<file path="src/rtl/inst_queue_if.sv">
// Fetch/decode handshake bundle for the instruction queue.
// master = fetch + decode side, slave = queue side.
interface inst_queue_if #(
  parameter int unsigned XLEN  = 32,
  parameter int unsigned DEPTH = 2
);
  localparam int unsigned CW = $clog2(DEPTH) + 1;

  logic            i_valid;
  logic            o_ready;
  logic [31:0]     i_inst;
  logic [XLEN-1:0] i_addr;
  logic [XLEN-1:0] i_addr_4;
  logic            i_t_inst_addr_misaligned;
  logic            i_t_inst_access_fault;
  logic            o_stall;
  logic            o_valid;
  logic            i_ready;
  logic [31:0]     o_inst;
  logic [XLEN-1:0] o_addr;
  logic [XLEN-1:0] o_addr_4;
  logic            o_t_inst_addr_misaligned;
  logic            o_t_inst_access_fault;
  logic [CW-1:0]   o_count;

  modport master (
    output i_valid, i_inst, i_addr, i_addr_4,
           i_t_inst_addr_misaligned, i_t_inst_access_fault, i_ready,
    input  o_ready, o_stall, o_valid, o_inst, o_addr, o_addr_4,
           o_t_inst_addr_misaligned, o_t_inst_access_fault, o_count
  );

  modport slave (
    input  i_valid, i_inst, i_addr, i_addr_4,
           i_t_inst_addr_misaligned, i_t_inst_access_fault, i_ready,
    output o_ready, o_stall, o_valid, o_inst, o_addr, o_addr_4,
           o_t_inst_addr_misaligned, o_t_inst_access_fault, o_count
  );
endinterface

</file>
<file path="src/rtl/inst_queue.sv">
// Circular instruction FIFO between fetch and decode; redirects flush it,
// faulting fetches are stored with their instruction replaced by a NOP.
module inst_queue #(
  parameter int unsigned DEPTH    = 2,
  parameter logic [31:0] NOP_INST = 32'h0000_0013,
  parameter int unsigned XLEN     = 32
) (
  input  logic         i_clk,
  input  logic         i_rst,
  input  logic         i_flush,
  inst_queue_if.slave  q
);
  localparam int unsigned PW = $clog2(DEPTH);
  localparam int unsigned CW = PW + 1;

  typedef struct packed {
    logic [31:0]     inst;
    logic [XLEN-1:0] addr;
    logic [XLEN-1:0] addr_4;
    logic            mis;
    logic            acc;
  } entry_t;

  entry_t        mem_q [DEPTH];
  logic [PW-1:0] rd_ptr_q, rd_ptr_d;
  logic [PW-1:0] wr_ptr_q, wr_ptr_d;
  logic [CW-1:0] count_q, count_d;

  logic   ready, valid, push, pop;
  entry_t wr_entry, head;

  // Handshake depends only on registered occupancy: no pass-through when full.
  assign ready = (count_q != CW'(DEPTH));
  assign valid = (count_q != CW'(0));
  assign push  = q.i_valid && ready && !i_flush;
  assign pop   = valid && q.i_ready && !i_flush;

  always_comb begin
    wr_entry.inst   = (q.i_t_inst_addr_misaligned || q.i_t_inst_access_fault)
                      ? NOP_INST : q.i_inst;
    wr_entry.addr   = q.i_addr;
    wr_entry.addr_4 = q.i_addr_4;
    wr_entry.mis    = q.i_t_inst_addr_misaligned;
    wr_entry.acc    = q.i_t_inst_access_fault;
  end

  always_comb begin
    rd_ptr_d = rd_ptr_q;
    wr_ptr_d = wr_ptr_q;
    count_d  = count_q;
    if (i_flush) begin
      rd_ptr_d = '0;
      wr_ptr_d = '0;
      count_d  = '0;
    end else begin
      if (push) wr_ptr_d = wr_ptr_q + PW'(1);
      if (pop)  rd_ptr_d = rd_ptr_q + PW'(1);
      if (push && !pop)      count_d = count_q + CW'(1);
      else if (pop && !push) count_d = count_q - CW'(1);
    end
  end

  always_ff @(posedge i_clk) begin
    if (i_rst) begin
      rd_ptr_q <= '0;
      wr_ptr_q <= '0;
      count_q  <= '0;
      for (int i = 0; i < int'(DEPTH); i++) mem_q[i] <= '0;
    end else begin
      rd_ptr_q <= rd_ptr_d;
      wr_ptr_q <= wr_ptr_d;
      count_q  <= count_d;
      if (push) mem_q[wr_ptr_q] <= wr_entry;
    end
  end

  assign head = valid ? mem_q[rd_ptr_q] : '0;

  assign q.o_ready                  = ready;
  assign q.o_stall                  = !ready;
  assign q.o_valid                  = valid;
  assign q.o_count                  = count_q;
  assign q.o_inst                   = head.inst;
  assign q.o_addr                   = head.addr;
  assign q.o_addr_4                 = head.addr_4;
  assign q.o_t_inst_addr_misaligned = head.mis;
  assign q.o_t_inst_access_fault    = head.acc;
endmodule

</file>
<file path="src/flat_wrapper.sv">
// flat-port wrapper written by rule: the top's interface ports become plain ports
module inst_queue_flat 
#(
  parameter int unsigned DEPTH    = 2,
  parameter logic [31:0] NOP_INST = 32'h0000_0013,
  parameter int unsigned XLEN     = 32
)
  (i_clk, i_rst, i_flush, q_i_valid, q_i_inst, q_i_addr, q_i_addr_4, q_i_t_inst_addr_misaligned, q_i_t_inst_access_fault, q_i_ready, q_o_ready, q_o_stall, q_o_valid, q_o_inst, q_o_addr, q_o_addr_4, q_o_t_inst_addr_misaligned, q_o_t_inst_access_fault, q_o_count);
  inst_queue_if #(.XLEN(XLEN), .DEPTH(DEPTH)) q_i ();
  input  logic i_clk;
  input  logic i_rst;
  input  logic i_flush;
  input wire logic [$bits(q_i.i_valid)-1:0] q_i_valid;
  input wire logic [$bits(q_i.i_inst)-1:0] q_i_inst;
  input wire logic [$bits(q_i.i_addr)-1:0] q_i_addr;
  input wire logic [$bits(q_i.i_addr_4)-1:0] q_i_addr_4;
  input wire logic [$bits(q_i.i_t_inst_addr_misaligned)-1:0] q_i_t_inst_addr_misaligned;
  input wire logic [$bits(q_i.i_t_inst_access_fault)-1:0] q_i_t_inst_access_fault;
  input wire logic [$bits(q_i.i_ready)-1:0] q_i_ready;
  output wire logic [$bits(q_i.o_ready)-1:0] q_o_ready;
  output wire logic [$bits(q_i.o_stall)-1:0] q_o_stall;
  output wire logic [$bits(q_i.o_valid)-1:0] q_o_valid;
  output wire logic [$bits(q_i.o_inst)-1:0] q_o_inst;
  output wire logic [$bits(q_i.o_addr)-1:0] q_o_addr;
  output wire logic [$bits(q_i.o_addr_4)-1:0] q_o_addr_4;
  output wire logic [$bits(q_i.o_t_inst_addr_misaligned)-1:0] q_o_t_inst_addr_misaligned;
  output wire logic [$bits(q_i.o_t_inst_access_fault)-1:0] q_o_t_inst_access_fault;
  output wire logic [$bits(q_i.o_count)-1:0] q_o_count;
  assign q_i.i_valid = q_i_valid;
  assign q_i.i_inst = q_i_inst;
  assign q_i.i_addr = q_i_addr;
  assign q_i.i_addr_4 = q_i_addr_4;
  assign q_i.i_t_inst_addr_misaligned = q_i_t_inst_addr_misaligned;
  assign q_i.i_t_inst_access_fault = q_i_t_inst_access_fault;
  assign q_i.i_ready = q_i_ready;
  assign q_o_ready = q_i.o_ready;
  assign q_o_stall = q_i.o_stall;
  assign q_o_valid = q_i.o_valid;
  assign q_o_inst = q_i.o_inst;
  assign q_o_addr = q_i.o_addr;
  assign q_o_addr_4 = q_i.o_addr_4;
  assign q_o_t_inst_addr_misaligned = q_i.o_t_inst_addr_misaligned;
  assign q_o_t_inst_access_fault = q_i.o_t_inst_access_fault;
  assign q_o_count = q_i.o_count;
  inst_queue #(.DEPTH(DEPTH), .NOP_INST(NOP_INST), .XLEN(XLEN)) u_core (.i_clk(i_clk), .i_rst(i_rst), .i_flush(i_flush), .q(q_i));
endmodule
</file>
<file path="config.mk">
export PLATFORM = ihp-sg13g2
export DESIGN_NAME = inst_queue_flat
export DESIGN_NICKNAME = d
export VERILOG_FILES = /design/src/rtl/inst_queue_if.sv /design/src/rtl/inst_queue.sv /design/src/flat_wrapper.sv
export SDC_FILE = /design/constraint.sdc
export NUM_CORES = 1
export LEC_CHECK = 0
export BUFFER_PORTS_ARGS = -buffer_cell sg13g2_buf_4
export CAP_MARGIN = 20
export CORE_MARGIN = 20
export CORE_UTILIZATION = 50
export CTS_BUF_LIST = sg13g2_buf_16
export CTS_CLUSTER_SIZE = 8
export DETAILED_ROUTE_END_ITERATION = 7
export GPL_TIMING_DRIVEN = 0
export PLACE_DENSITY = 0.77
export SLEW_MARGIN = 30
export SYNTH_ARGS = -nofsm -noshare
export SYNTH_HDL_FRONTEND = slang
export SYNTH_SLANG_ARGS = --single-unit
export TNS_END_PERCENT = 50
</file>
<file path="constraint.sdc">
create_clock -name i_clk -period 1.1 [get_ports i_clk]
set_clock_uncertainty 0.1 [all_clocks]
set_input_delay 0.055 -clock i_clk [delete_from_list [all_inputs] [get_ports i_clk]]
set_output_delay 0.055 -clock i_clk [all_outputs]
set_load 0.03 [all_outputs]
</file>
-- Yosys cells after proc, flatten, opt, wreduce, memory -nomap -nowiden
Memories as Yosys holds them, arrays and structs flattened. A register that Yosys moved wholly into a read port is not among the register bits.
Index checks and enable logic that the tools add are counted.
- logic and storage cells: 38
- memories: 1
- bits in writable memories: 196
- input bits: 103
- flip-flop bits (word level): 4
- output and inout port bits: 103
- equal/unequal tests: 1
- reductions and logical operators: 15
- add/sub/neg operators: 4
- muxes and demuxes: 14
- memories (name ; depth ; width ; rd ports ; clocked after Yosys merged registers in ; wr ports ; line ; text):
    u_core.mem_q ; 2 ; 98 ; 1 ; 1 ; 2 ; inst_queue.sv:24 ; entry_t mem_q [DEPTH];
- operators by type and width (kind ; number):
    $mux W98 ; 2
    $reduce_or A98 Y1 ; 1
    $mux W32 ; 1
    $mux W1 ; 9
    $logic_and A1 B1 Y1 ; 6
    $logic_not A1 Y1 ; 4
    $mux W2 ; 2
    $reduce_bool A2 Y1 ; 2
    $add A1 B1 Y1 const B ; 2
    $add A2 B1 Y2 const B ; 1
    $ne A2 B2 Y1 const B ; 1
    $reduce_or A2 Y1 ; 1
    $sub A2 B1 Y2 const B ; 1
    $logic_or A1 B1 Y1 ; 1

-- Longest topological paths before layout
Gate-level depths: netlist of run 1.
- word-level depth: 8
- gate-level depth with buffers: 9
- mapped depth without buffers: 5

-- Least setup slack after synthesis of run 1
OpenSTA, ideal clock, no wires.
- kind: reg-to-reg
- start: reg u_core.count_q[1], in the netlist u_core.q.o_count[1]
- end: mem u_core.mem_q[0][49] (netlist bit)
- buffers on the path: 4
- library setup time: 0.126 ns
- period minus slack after synthesis: 1.328 ns
- slack: -0.228 ns
- cell stages (with the launch flop): 10
- data required time: 0.874 ns
- arrival: 1.102 ns
- cell sequence: dfrbpq_1 -> buf_16 -> nand2b_2 -> inv_4 -> nor4_2 -> or2_1 -> buf_8 -> buf_16 -> buf_8 -> o21ai_1
- RTL lines (element ; line ; text):
    start, declared ; inst_queue.sv:27 ; logic [CW-1:0] count_q, count_d;
    start signal, assigned ; inst_queue.sv:72 ; count_q <= count_d;
    end, declared ; inst_queue.sv:24 ;

==> flow_summary.toml, run 1 <==
[outcome]
status = "finished, violations left"
violations = "negative setup slack"

[drt]
routedWlPerCell_um = 30.2
drtAntennaViolNets = 0
via_per_inst = 5.82
drt_iter0_drc = 874
drt_first_pass_iters = 4
num_vias = 11000
drcViolationCount = 0
drt-total-wl_um = 57100

[worst_setup_path]
crit_buf_inv = 6
cpMostUsedCell = "buf_8"
slowest_stage = "dfrbpq_2"
path_class = "reg -> out"
critPathRequiredTime_ps = 940
critPathLaunchType = "flop"
crit_chain = "buf_8 > buf_16 > buf_16 > buf_8 > buf_8 > nand2b_1 > a21oi_2 > buf_8"
worstSetupEndpointType = "primary output"
critPathTopFamily = "buffers and inverters"
arrival_ps = 1200
crit_fanout = 8
max_stage_delay_ps = 180

[sta]
slew_violations = 0
finalHoldViolCount = 0
tightestPinTransition_ps = 228
fin_crit_ps = 1360
min_period_over_period = 1.24
drv_fanout = 0
tns_ps = -42590
rsz0062_at_grt = "true"
timing.final.ws_setup_ps = -260
max_freq_ghz = 0.736
max_slew_margin = 0.909
setup_viol = 291

[placed_design]
io_buffer_count = 204
dpl.hpwl_um = 35900
dp_cells = 1708
post-place-ws_ps = -1390
gp_congestion = 0.544

[final_layout]
stdcell_count = 1891
antenna_cells = 0
seq_area_um2 = 9850
multiInputGateArea_um2 = 7690
areaGrowthSynthToFinish_pct = 70.7
nFillCells = 960
post_route_cells_drive_above_1_share = 0.304
fin_util = 0.877
final_nets = 1992

[clock_tree]
root_buffer = "buf_16"
max-clock-path-buffers = 3
insertion_delay_ps = 250
clock_sinks = 201
htreeDepth = 2
cts.clk_slew.worst_paths_ps = 30
cts_tree = "done"
cts_buffers = 31

[grt]
grt_pass1_vias = 10800
antenna_found_initial = 0
grt_start_max_net_pins = 9
grt_usage = 0.125
grt_pass1_wl_um = 79600
globalRouteOverflowTotal = 0

[floorplanning]
core-area_um2 = 36700
io_pins = 206
die-area_um2 = 54800
die_y_um = 234
start_util = 0.514
row_count = 50
fp.dieW_um = 234
taps = 0

[logic_synthesis]
synthesis.area_um2 = 18800
synth_ff_type = "dfrbpq_1"
synth_seq_cells = 201
synth_top_area_frac = 0.523
synth_area_leaders = "dfrbpq_1 (52%), nand2b_1 (9.5%), o21ai_1 (9.5%), nand2_1 (8.9%), a21oi_1 (4.9%)"
ys_seq_area_frac = 0.523
synth_most_common_cell = "nand2_1"
synthDistinctLibCells = 28
syn_avg_cell_area_um2 = 15.5
syn_inst = 1214
synth_commonest_cells = "nand2_1 (230), dfrbpq_1 (201), nand2b_1 (197), o21ai_1 (197), a21oi_1 (101)"
yosysWarnings = 1
synth_area_leader_cell = "dfrbpq_1"

[power]
power_leakage_nw = 726
p_per_area_nw_per_um2 = 591
combPwrFrac = 0.102
p_sw_w = 0.00324
p_int_w = 0.0158
power_w = 0.0190
switching_share = 0.171
ir_drop_v = 0.0116
power_frac_clock = 0.360
seqPwrFrac = 0.538

[hold_path]
hp-class = "in -> reg"

[flow_run]
drv_cap = 0
==> cells by family after synthesis <==
group,share of synthesized area
AOI/OAI and AO/OA,0.144
xor gates and xnor gates,0.00154
buffers and inverters,0.104
DFF,0.523
other,0.000385
and+or+nand+nor,0.227
==> flip-flops by register name, indices dropped and copies added, names as in the netlist, named ones only <==
signal / count
u_core.mem_q: 196
u_core.q.o_count: 2
u_core.wr_ptr_q: 1
u_core.rd_ptr_q: 1
==> worst reg2reg max path: cells and delay by family, from the launching register on <==
kind	cells	stage delay, ps
DFF	1	190
buffers and inverters	6	440
AOI/OAI and AO/OA	1	120
and+or+nand+nor	3	310
==> what timing repair did <==
| action | CTS | global route |
|---|---|---|
| hold endpoints to repair | 199 | 0 |
| gates resized for setup | 427 | 178 |
| hold buffers | 103 | 0 |
| cloned | 0 | 0 |
| setup buffers | 29 | 33 |
| endpoints found under the setup margin | 295 | 296 |
| pin swaps | 123 | 59 |
==> placed cells by master, fill, tap and decap left out, types with 2 or more instances in the layout <==
cell type,synthesis,routed
or2_1,3,3
nand2_1,230,174
buf_2,15,26
nand2b_1,197,196
nor2_1,8,7
dfrbpq_2,0,3
nand3b_1,4,4
buf_1,41,52
dfrbpq_1,201,198
o21ai_1,197,197
inv_1,100,101
nand2_2,3,59
nor2_2,2,3
nand2b_2,1,2
a21oi_2,0,84
dlygate4sd3_1,0,103
tiehi,1,201
nand3_1,59,59
buf_8,24,149
nor4_2,2,2
buf_4,12,138
buf_16,5,105
a21oi_1,101,17
==> routing by layer <==
| metal | up-vias | routed length (µm) | GRT usage |
|---|---|---|---|
| Metal1 | 5222 | - | - |
| Metal2 | 5262 | 31000 | 0.335 |
| Metal3 | 508 | 22500 | 0.179 |
| Metal4 | 7 | 3490 | 0.00408 |
| Metal5 | - | 38 | 0 |
==> worst paths after layout <==
check	slack (ps)	depth (start not counted)	from	endpoint
worst max register to register	-220	10	u_core.q.o_count[0]	u_core.mem_q[0][67]
worst min-delay path	20	4	i_rst	u_core.q.o_count[0]
worst min register to register	190	2	u_core.mem_q[0][77]	u_core.mem_q[0][77]
worst max-delay path	-260	8	flop	q_o_addr[23]
==> metrics by stage <==
step	hold slack (ps)	instance area, µm²
3_5_place_dp	121	24000
3_3_place_gp	115	23400
5_1_grt	6.28	32100
2_1_floorplan	43.7	20400
4_1_cts	1.75	30500
6_report	18.9	32100
==> final cells by class <==
| type | count | area share |
|---|---|---|
| Sequential cell | 201 | 0.306 |
| Clock buffer | 34 | 0.0480 |
| Tie cell | 201 | 0.0454 |
| Buffer | 88 | 0.0633 |
| Clock inverter | 1 | 0.000169 |
| Inverter | 102 | 0.0175 |
| Timing Repair Buffer | 451 | 0.280 |
| Multi-Input combinational cell | 813 | 0.239 |
==> power by group through the flow <==
stage	sequential [W]	clock (W)	combinational (W)
after floorplan	0.0103	0	0.000611
after global placement	0.0103	0	0.00105
after detailed placement	0.0103	0	0.00112
after CTS	0.0102	0.00680	0.00169
after global routing	0.0102	0.00707	0.00204
final	0.0102	0.00684	0.00194
(Power assumes the default switching activity.)
==> run 2, diff against run 1 <==
--- a/config.mk
+++ b/config.mk
@@ -13,6 +13,7 @@
 export CTS_CLUSTER_SIZE = 8
 export DETAILED_ROUTE_END_ITERATION = 7
 export GPL_TIMING_DRIVEN = 0
+export HOLD_SLACK_MARGIN = 0.02
 export PLACE_DENSITY = 0.77
 export SLEW_MARGIN = 30
 export SYNTH_ARGS = -nofsm -noshare
==> flow_summary.toml, run 2 (synthesized netlist as in run 1, its figures left out) <==
[outcome]
status = "finished, violations left"
violations = "negative setup slack"

[sta]
max_freq_ghz = 0.738
drv_fanout = 0
timing.hold.ws_ps = 38.1
min_period_over_period = 1.23
setup_viol = 293
finalHoldViolCount = 0
timing.final.ws_setup_ps = -255
max_slew_margin = 0.916
rsz0062_at_grt = "true"
slew_violations = 0
tns_ps = -46370
tightestPinTransition_ps = 210
fin_crit_ps = 1360

[floorplanning]
row_count = 50
die-area_um2 = 54800
core-area_um2 = 36700
start_util = 0.514
die_y_um = 234
taps = 0
io_pins = 206
fp.dieW_um = 234

[worst_setup_path]
max_stage_delay_ps = 250
critPathRequiredTime_ps = 1100
arrival_ps = 1360
path_class = "reg -> reg"
crit_buf_inv = 5
slowest_stage = "and4_2"
cpMostUsedCell = "buf_16"
critPathLaunchType = "flop"
crit_fanout = 8
crit_chain = "nand2b_2 > and4_2 > buf_16 > buf_16 > buf_16 > buf_16 > buf_16 > nand2_2 > o21ai_1"
worstSetupEndpointType = "flop"
critPathTopFamily = "buffers and inverters"

[power]
seqPwrFrac = 0.535
p_sw_w = 0.00326
ir_drop_v = 0.0105
p_int_w = 0.0158
power_leakage_nw = 713
combPwrFrac = 0.108
switching_share = 0.171
power_frac_clock = 0.357
p_per_area_nw_per_um2 = 584

[clock_tree]
cts.clk_slew.worst_paths_ps = 30
max-clock-path-buffers = 3
cts_buffers = 31
insertion_delay_ps = 250
root_buffer = "buf_16"
htreeDepth = 2
clock_sinks = 201
cts_tree = "done"

[final_layout]
nFillCells = 897
final_nets = 2002
post_route_cells_drive_above_1_share = 0.312
largest-register = "u_core.mem_q"
final_cell_mix = "tiehi (201), dfrbpq_1 (198), o21ai_1 (197), nand2b_1 (196), nand2_1 (165)"
areaGrowthSynthToFinish_pct = 73.6
mostFrequentLayoutCell = "tiehi"
largest_register_ffs = 196
antenna_cells = 0

[placed_design]
dpl.hpwl_um = 35900
io_buffer_count = 204
gp_congestion = 0.544

[grt]
grt_start_max_net_pins = 9
grt_pass1_vias = 10800
grt_usage = 0.125
antenna_found_initial = 0
grt_pass1_wl_um = 79700
globalRouteOverflowTotal = 0

[drt]
num_vias = 11200
drcViolationCount = 0
drt-total-wl_um = 59600
routedWlPerCell_um = 31.3
drt_iter0_drc = 959
drtAntennaViolNets = 0
drt_first_pass_iters = 5
via_per_inst = 5.91

[flow_run]
drv_cap = 0

[hold_path]
hp-class = "in -> reg"
[run 2: cell count changes in the layout (fill, tap and decap cells not counted)]
cell           delta
buf_8             +3
a21oi_1           -3
dlygate4sd2_1     +1
buf_1             +5
buf_16           +12
a21oi_2           +3
buf_2             -2
buf_4             -6
nand2_1           -9
dlygate4sd3_1     -3
nand2_2           +9
[run 2: path summary, 6_finish.rpt]
path / start / to / slack [ps] / depth (start not counted)
worst max-delay path: u_core.q.o_count[0] / u_core.mem_q[1][54] / -260 / 9
worst min-delay path: q_i_valid / u_core.mem_q[1][66] / 40 / 4
worst max register to register: u_core.q.o_count[0] / u_core.mem_q[1][54] / -260 / 9
worst min register to register: u_core.mem_q[0][74] / u_core.mem_q[0][74] / 200 / 2
[run 2: tightest hold or removal path, cell delays in order]
cell and delay, ps:
buf_4 60, nand4_1 50, buf_2 110, o21ai_1 70
[run 2: final cells by class]
type | count | area (µm²) | share of cell area
clock inverters | 1 | 5.44 | 0.000166
flip-flops and latches | 201 | 9850 | 0.301
repair buffers | 461 | 9320 | 0.285
inverters | 102 | 562 | 0.0172
clock buffers | 34 | 1540 | 0.0472
multi-input cells | 813 | 7740 | 0.237
plain buffers | 88 | 2230 | 0.0681
tie cells | 201 | 1460 | 0.0446
[run 2: timing repair]
action                     CTS  global route
setup buffers               29            39
setup endpoints to repair  295           296
gates resized for setup    427           213
hold endpoints to repair   201             0
hold buffers               101             0
pin swaps                  123            75
[run 2: power by group through the flow]
| stage | clock [W] | sequential, W | combinational (W) |
|---|---|---|---|
| 2_1_floorplan | 0 | 0.0103 | 0.000611 |
| 3_3_place_gp | 0 | 0.0103 | 0.00105 |
| 3_5_place_dp | 0 | 0.0103 | 0.00112 |
| 4_1_cts | 0.00680 | 0.0102 | 0.00169 |
| 5_1_grt | 0.00704 | 0.0102 | 0.00217 |
| 6_report | 0.00681 | 0.0102 | 0.00206 |
[run 2: routing by layer]
layer / track usage / wire length [µm]
Metal2: 0.335 / 32000
Metal3: 0.179 / 23000
Metal4: 0.00472 / 4570
Metal5: 0 / 13
[run 2: metrics by stage]
| stage | total power [W] | utilization | area, µm² | setup slack [ps] | std cells |
|---|---|---|---|---|---|
| after global placement | 0.0113 | 0.637 | 23400 | -168 | 1618 |
| after CTS | 0.0187 | 0.833 | 30500 | -244 | 1868 |
| final | 0.0191 | 0.892 | 32700 | -255 | 1901 |
| after detailed placement | 0.0114 | 0.655 | 24000 | -1390 | 1708 |
| after floorplan | 0.0109 | - | 20400 | -150 | 1414 |
| after global routing | 0.0194 | 0.892 | 32700 | -314 | 1901 |
==> run 3, diff against run 2 <==
--- a/config.mk
+++ b/config.mk
@@ -14,7 +14,8 @@
 export DETAILED_ROUTE_END_ITERATION = 7
 export GPL_TIMING_DRIVEN = 0
 export HOLD_SLACK_MARGIN = 0.02
-export PLACE_DENSITY = 0.77
+export PLACE_DENSITY = 0.74
+export SETUP_SLACK_MARGIN = 0.2
 export SLEW_MARGIN = 30
 export SYNTH_ARGS = -nofsm -noshare
 export SYNTH_HDL_FRONTEND = slang
==> constraint.sdc (replaced) <==
create_clock -name i_clk -period 1.7 [get_ports i_clk]
set_clock_uncertainty 0.1 [all_clocks]
set_input_delay 0.085 -clock i_clk [delete_from_list [all_inputs] [get_ports i_clk]]
set_output_delay 0.085 -clock i_clk [all_outputs]
set_load 0.03 [all_outputs]
==> flow_summary.toml, run 3 (synthesized netlist as in run 1, its figures left out) <==
[outcome]
status = "finished, final reports clean"

[clock_tree]
cts.clk_slew.worst_paths_ps = 20
clock_sinks = 201
insertion_delay_ps = 250
cts_buffers = 31
cts_tree = "done"
max-clock-path-buffers = 3
root_buffer = "buf_16"
htreeDepth = 2

[drt]
metal3_length_um = 20300
route.metal4.wl_um = 1510
drtAntennaViolNets = 0
drcViolationCount = 0
wl_metal2_um = 24700
routedWlPerCell_um = 25.1
via_per_inst = 5.30
num_vias = 9803
drt_first_pass_iters = 5
drt-total-wl_um = 46500
drt_iter0_drc = 507

[floorplanning]
row_count = 50
die-area_um2 = 54800
die_y_um = 234
start_util = 0.514
taps = 0
io_pins = 206
core-area_um2 = 36700
fp.dieW_um = 234

[power]
combPwrFrac = 0.079
p_per_area_nw_per_um2 = 426
switching_share = 0.160
ir_drop_v = 0.0185
power_leakage_nw = 798
seqPwrFrac = 0.556
p_int_w = 0.00998
p_sw_w = 0.00191
power_frac_clock = 0.365

[final_layout]
largest_register_ffs = 196
fin_area_um2 = 27900
fin_util = 0.761
final_cell_mix = "nand2_1 (229), buf_4 (225), tiehi (201), dfrbpq_1 (199)"
post_route_cells_drive_above_1_share = 0.211
mostFrequentLayoutCell = "nand2_1"
largest-register = "u_core.mem_q"
areaGrowthSynthToFinish_pct = 48.1
final_nets = 1952
nFillCells = 1559
antenna_cells = 0

[grt]
grt_pass1_vias = 10300
grt_start_max_net_pins = 9
grt_usage = 0.109
grt_pass1_wl_um = 70600
globalRouteOverflowTotal = 0
antenna_found_initial = 0

[sta]
slew_violations = 0
rsz0062_at_grt = "true"
tightestPinTransition_ps = 277
max_freq_ghz = 0.691
fin_crit_ps = 1450
drv_fanout = 0
setup_viol = 0
min_period_over_period = 0.852
finalHoldViolCount = 0
max_slew_margin = 0.890

[worst_setup_path]
worstSetupEndpoint = "q_o_addr_4[1]"
reg2reg_depth = 9
critPathRequiredTime_ps = 1510
worstSetupEndpointType = "primary output"
crit_fanout = 8
path_class = "reg -> out"
timing.rr.start = "u_core.q.o_count[0]"
cp-startpoint = "u_core.q.o_count[1]"
critPathLaunchType = "flop"
reg2reg_to = "u_core.mem_q[0][39]"
ff2ff_setup_slack_ps = 270
arrival_ps = 1260

[placed_design]
gp_congestion = 0.538
io_buffer_count = 204
place_area_um2 = 23900
dpl.hpwl_um = 34500

[hold_path]
min_path_cells = 4
hp-class = "in -> reg"

[flow_run]
drv_cap = 0
==> run 3: changes by cell type in the layout (fill, tap and decap cells not counted), moves of 64 or more <==
cell,before,now
nand2_2,68,4
buf_8,152,45
buf_16,117,43
buf_4,132,225
nand2_1,165,229
==> run 3: final cells by class <==
class	count	area, µm²	area share
buffer	97	1540	0.0553
clock buffer	34	1540	0.0553
clock inverter	1	5.44	0.000195
inverter	102	562	0.0202
multi-input combinational	813	7180	0.257
sequential	201	9850	0.353
tie	201	1460	0.0523
timing repair buffer	402	5760	0.206
==> run 3: worst min path at each step <==
stage	slack [ps]	startpoint	to
floorplan	70	q_i_addr[12]	u_core.mem_q[0][46]
global placement	150	q_i_addr[12]	u_core.mem_q[0][46]
detailed placement	150	q_i_addr_4[10]	u_core.mem_q[0][12]
CTS	20	i_rst	u_core.q.o_count[0]
global route	30	i_rst	u_core.q.o_count[0]
finish	40	i_rst	u_core.q.o_count[0]
==> run 3: critical path, cell delays in order (launching register included) <==
cell and delay [ps]:
dfrbpq_2 200, buf_16 80, nor2_1 30, buf_2 80, buf_8 90, buf_16 80
buf_16 70, buf_2 90, a21oi_1 130, buf_4 160
==> run 3: power groups by stage <==
stage	registers (W)	logic (W)	clock network [W]
global placement	0.00665	0.000672	0
global route	0.00661	0.00101	0.00453
floorplan	0.00665	0.000390	0
finish	0.00661	0.000942	0.00434
detailed placement	0.00666	0.000716	0
CTS	0.00661	0.000897	0.00438
==> run 3: metrics by stage <==
stage                     total power (W)  TNS, ps  hold WS (ps)  worst slack (ps)  std cells
after floorplan                   0.00704        0          73.7               372       1414
after global placement            0.00733        0           146               348       1618
after detailed placement          0.00737   -50170           152              -724       1708
after CTS                          0.0119        0          20.9               186       1847
after global routing               0.0122        0          29.1               163       1851
final                              0.0119        0          44.8               252       1851
==> run 3: what timing repair did <==
item                                    in CTS  in global routing
gates resized for setup                     82                 61
endpoints found under the hold margin      195                  0
endpoints found under the setup margin     186                144
pin swaps                                    0                  1
setup buffers                                4                  4
hold buffers                               100                  0
==> run 3: routing by layer <==
| metal | share of wire | track usage |
|---|---|---|
| Metal4 | 0.032 | 0.00192 |
| Metal3 | 0.44 | 0.174 |
| Metal5 | 0.00022 | 0 |
| Metal2 | 0.53 | 0.272 |
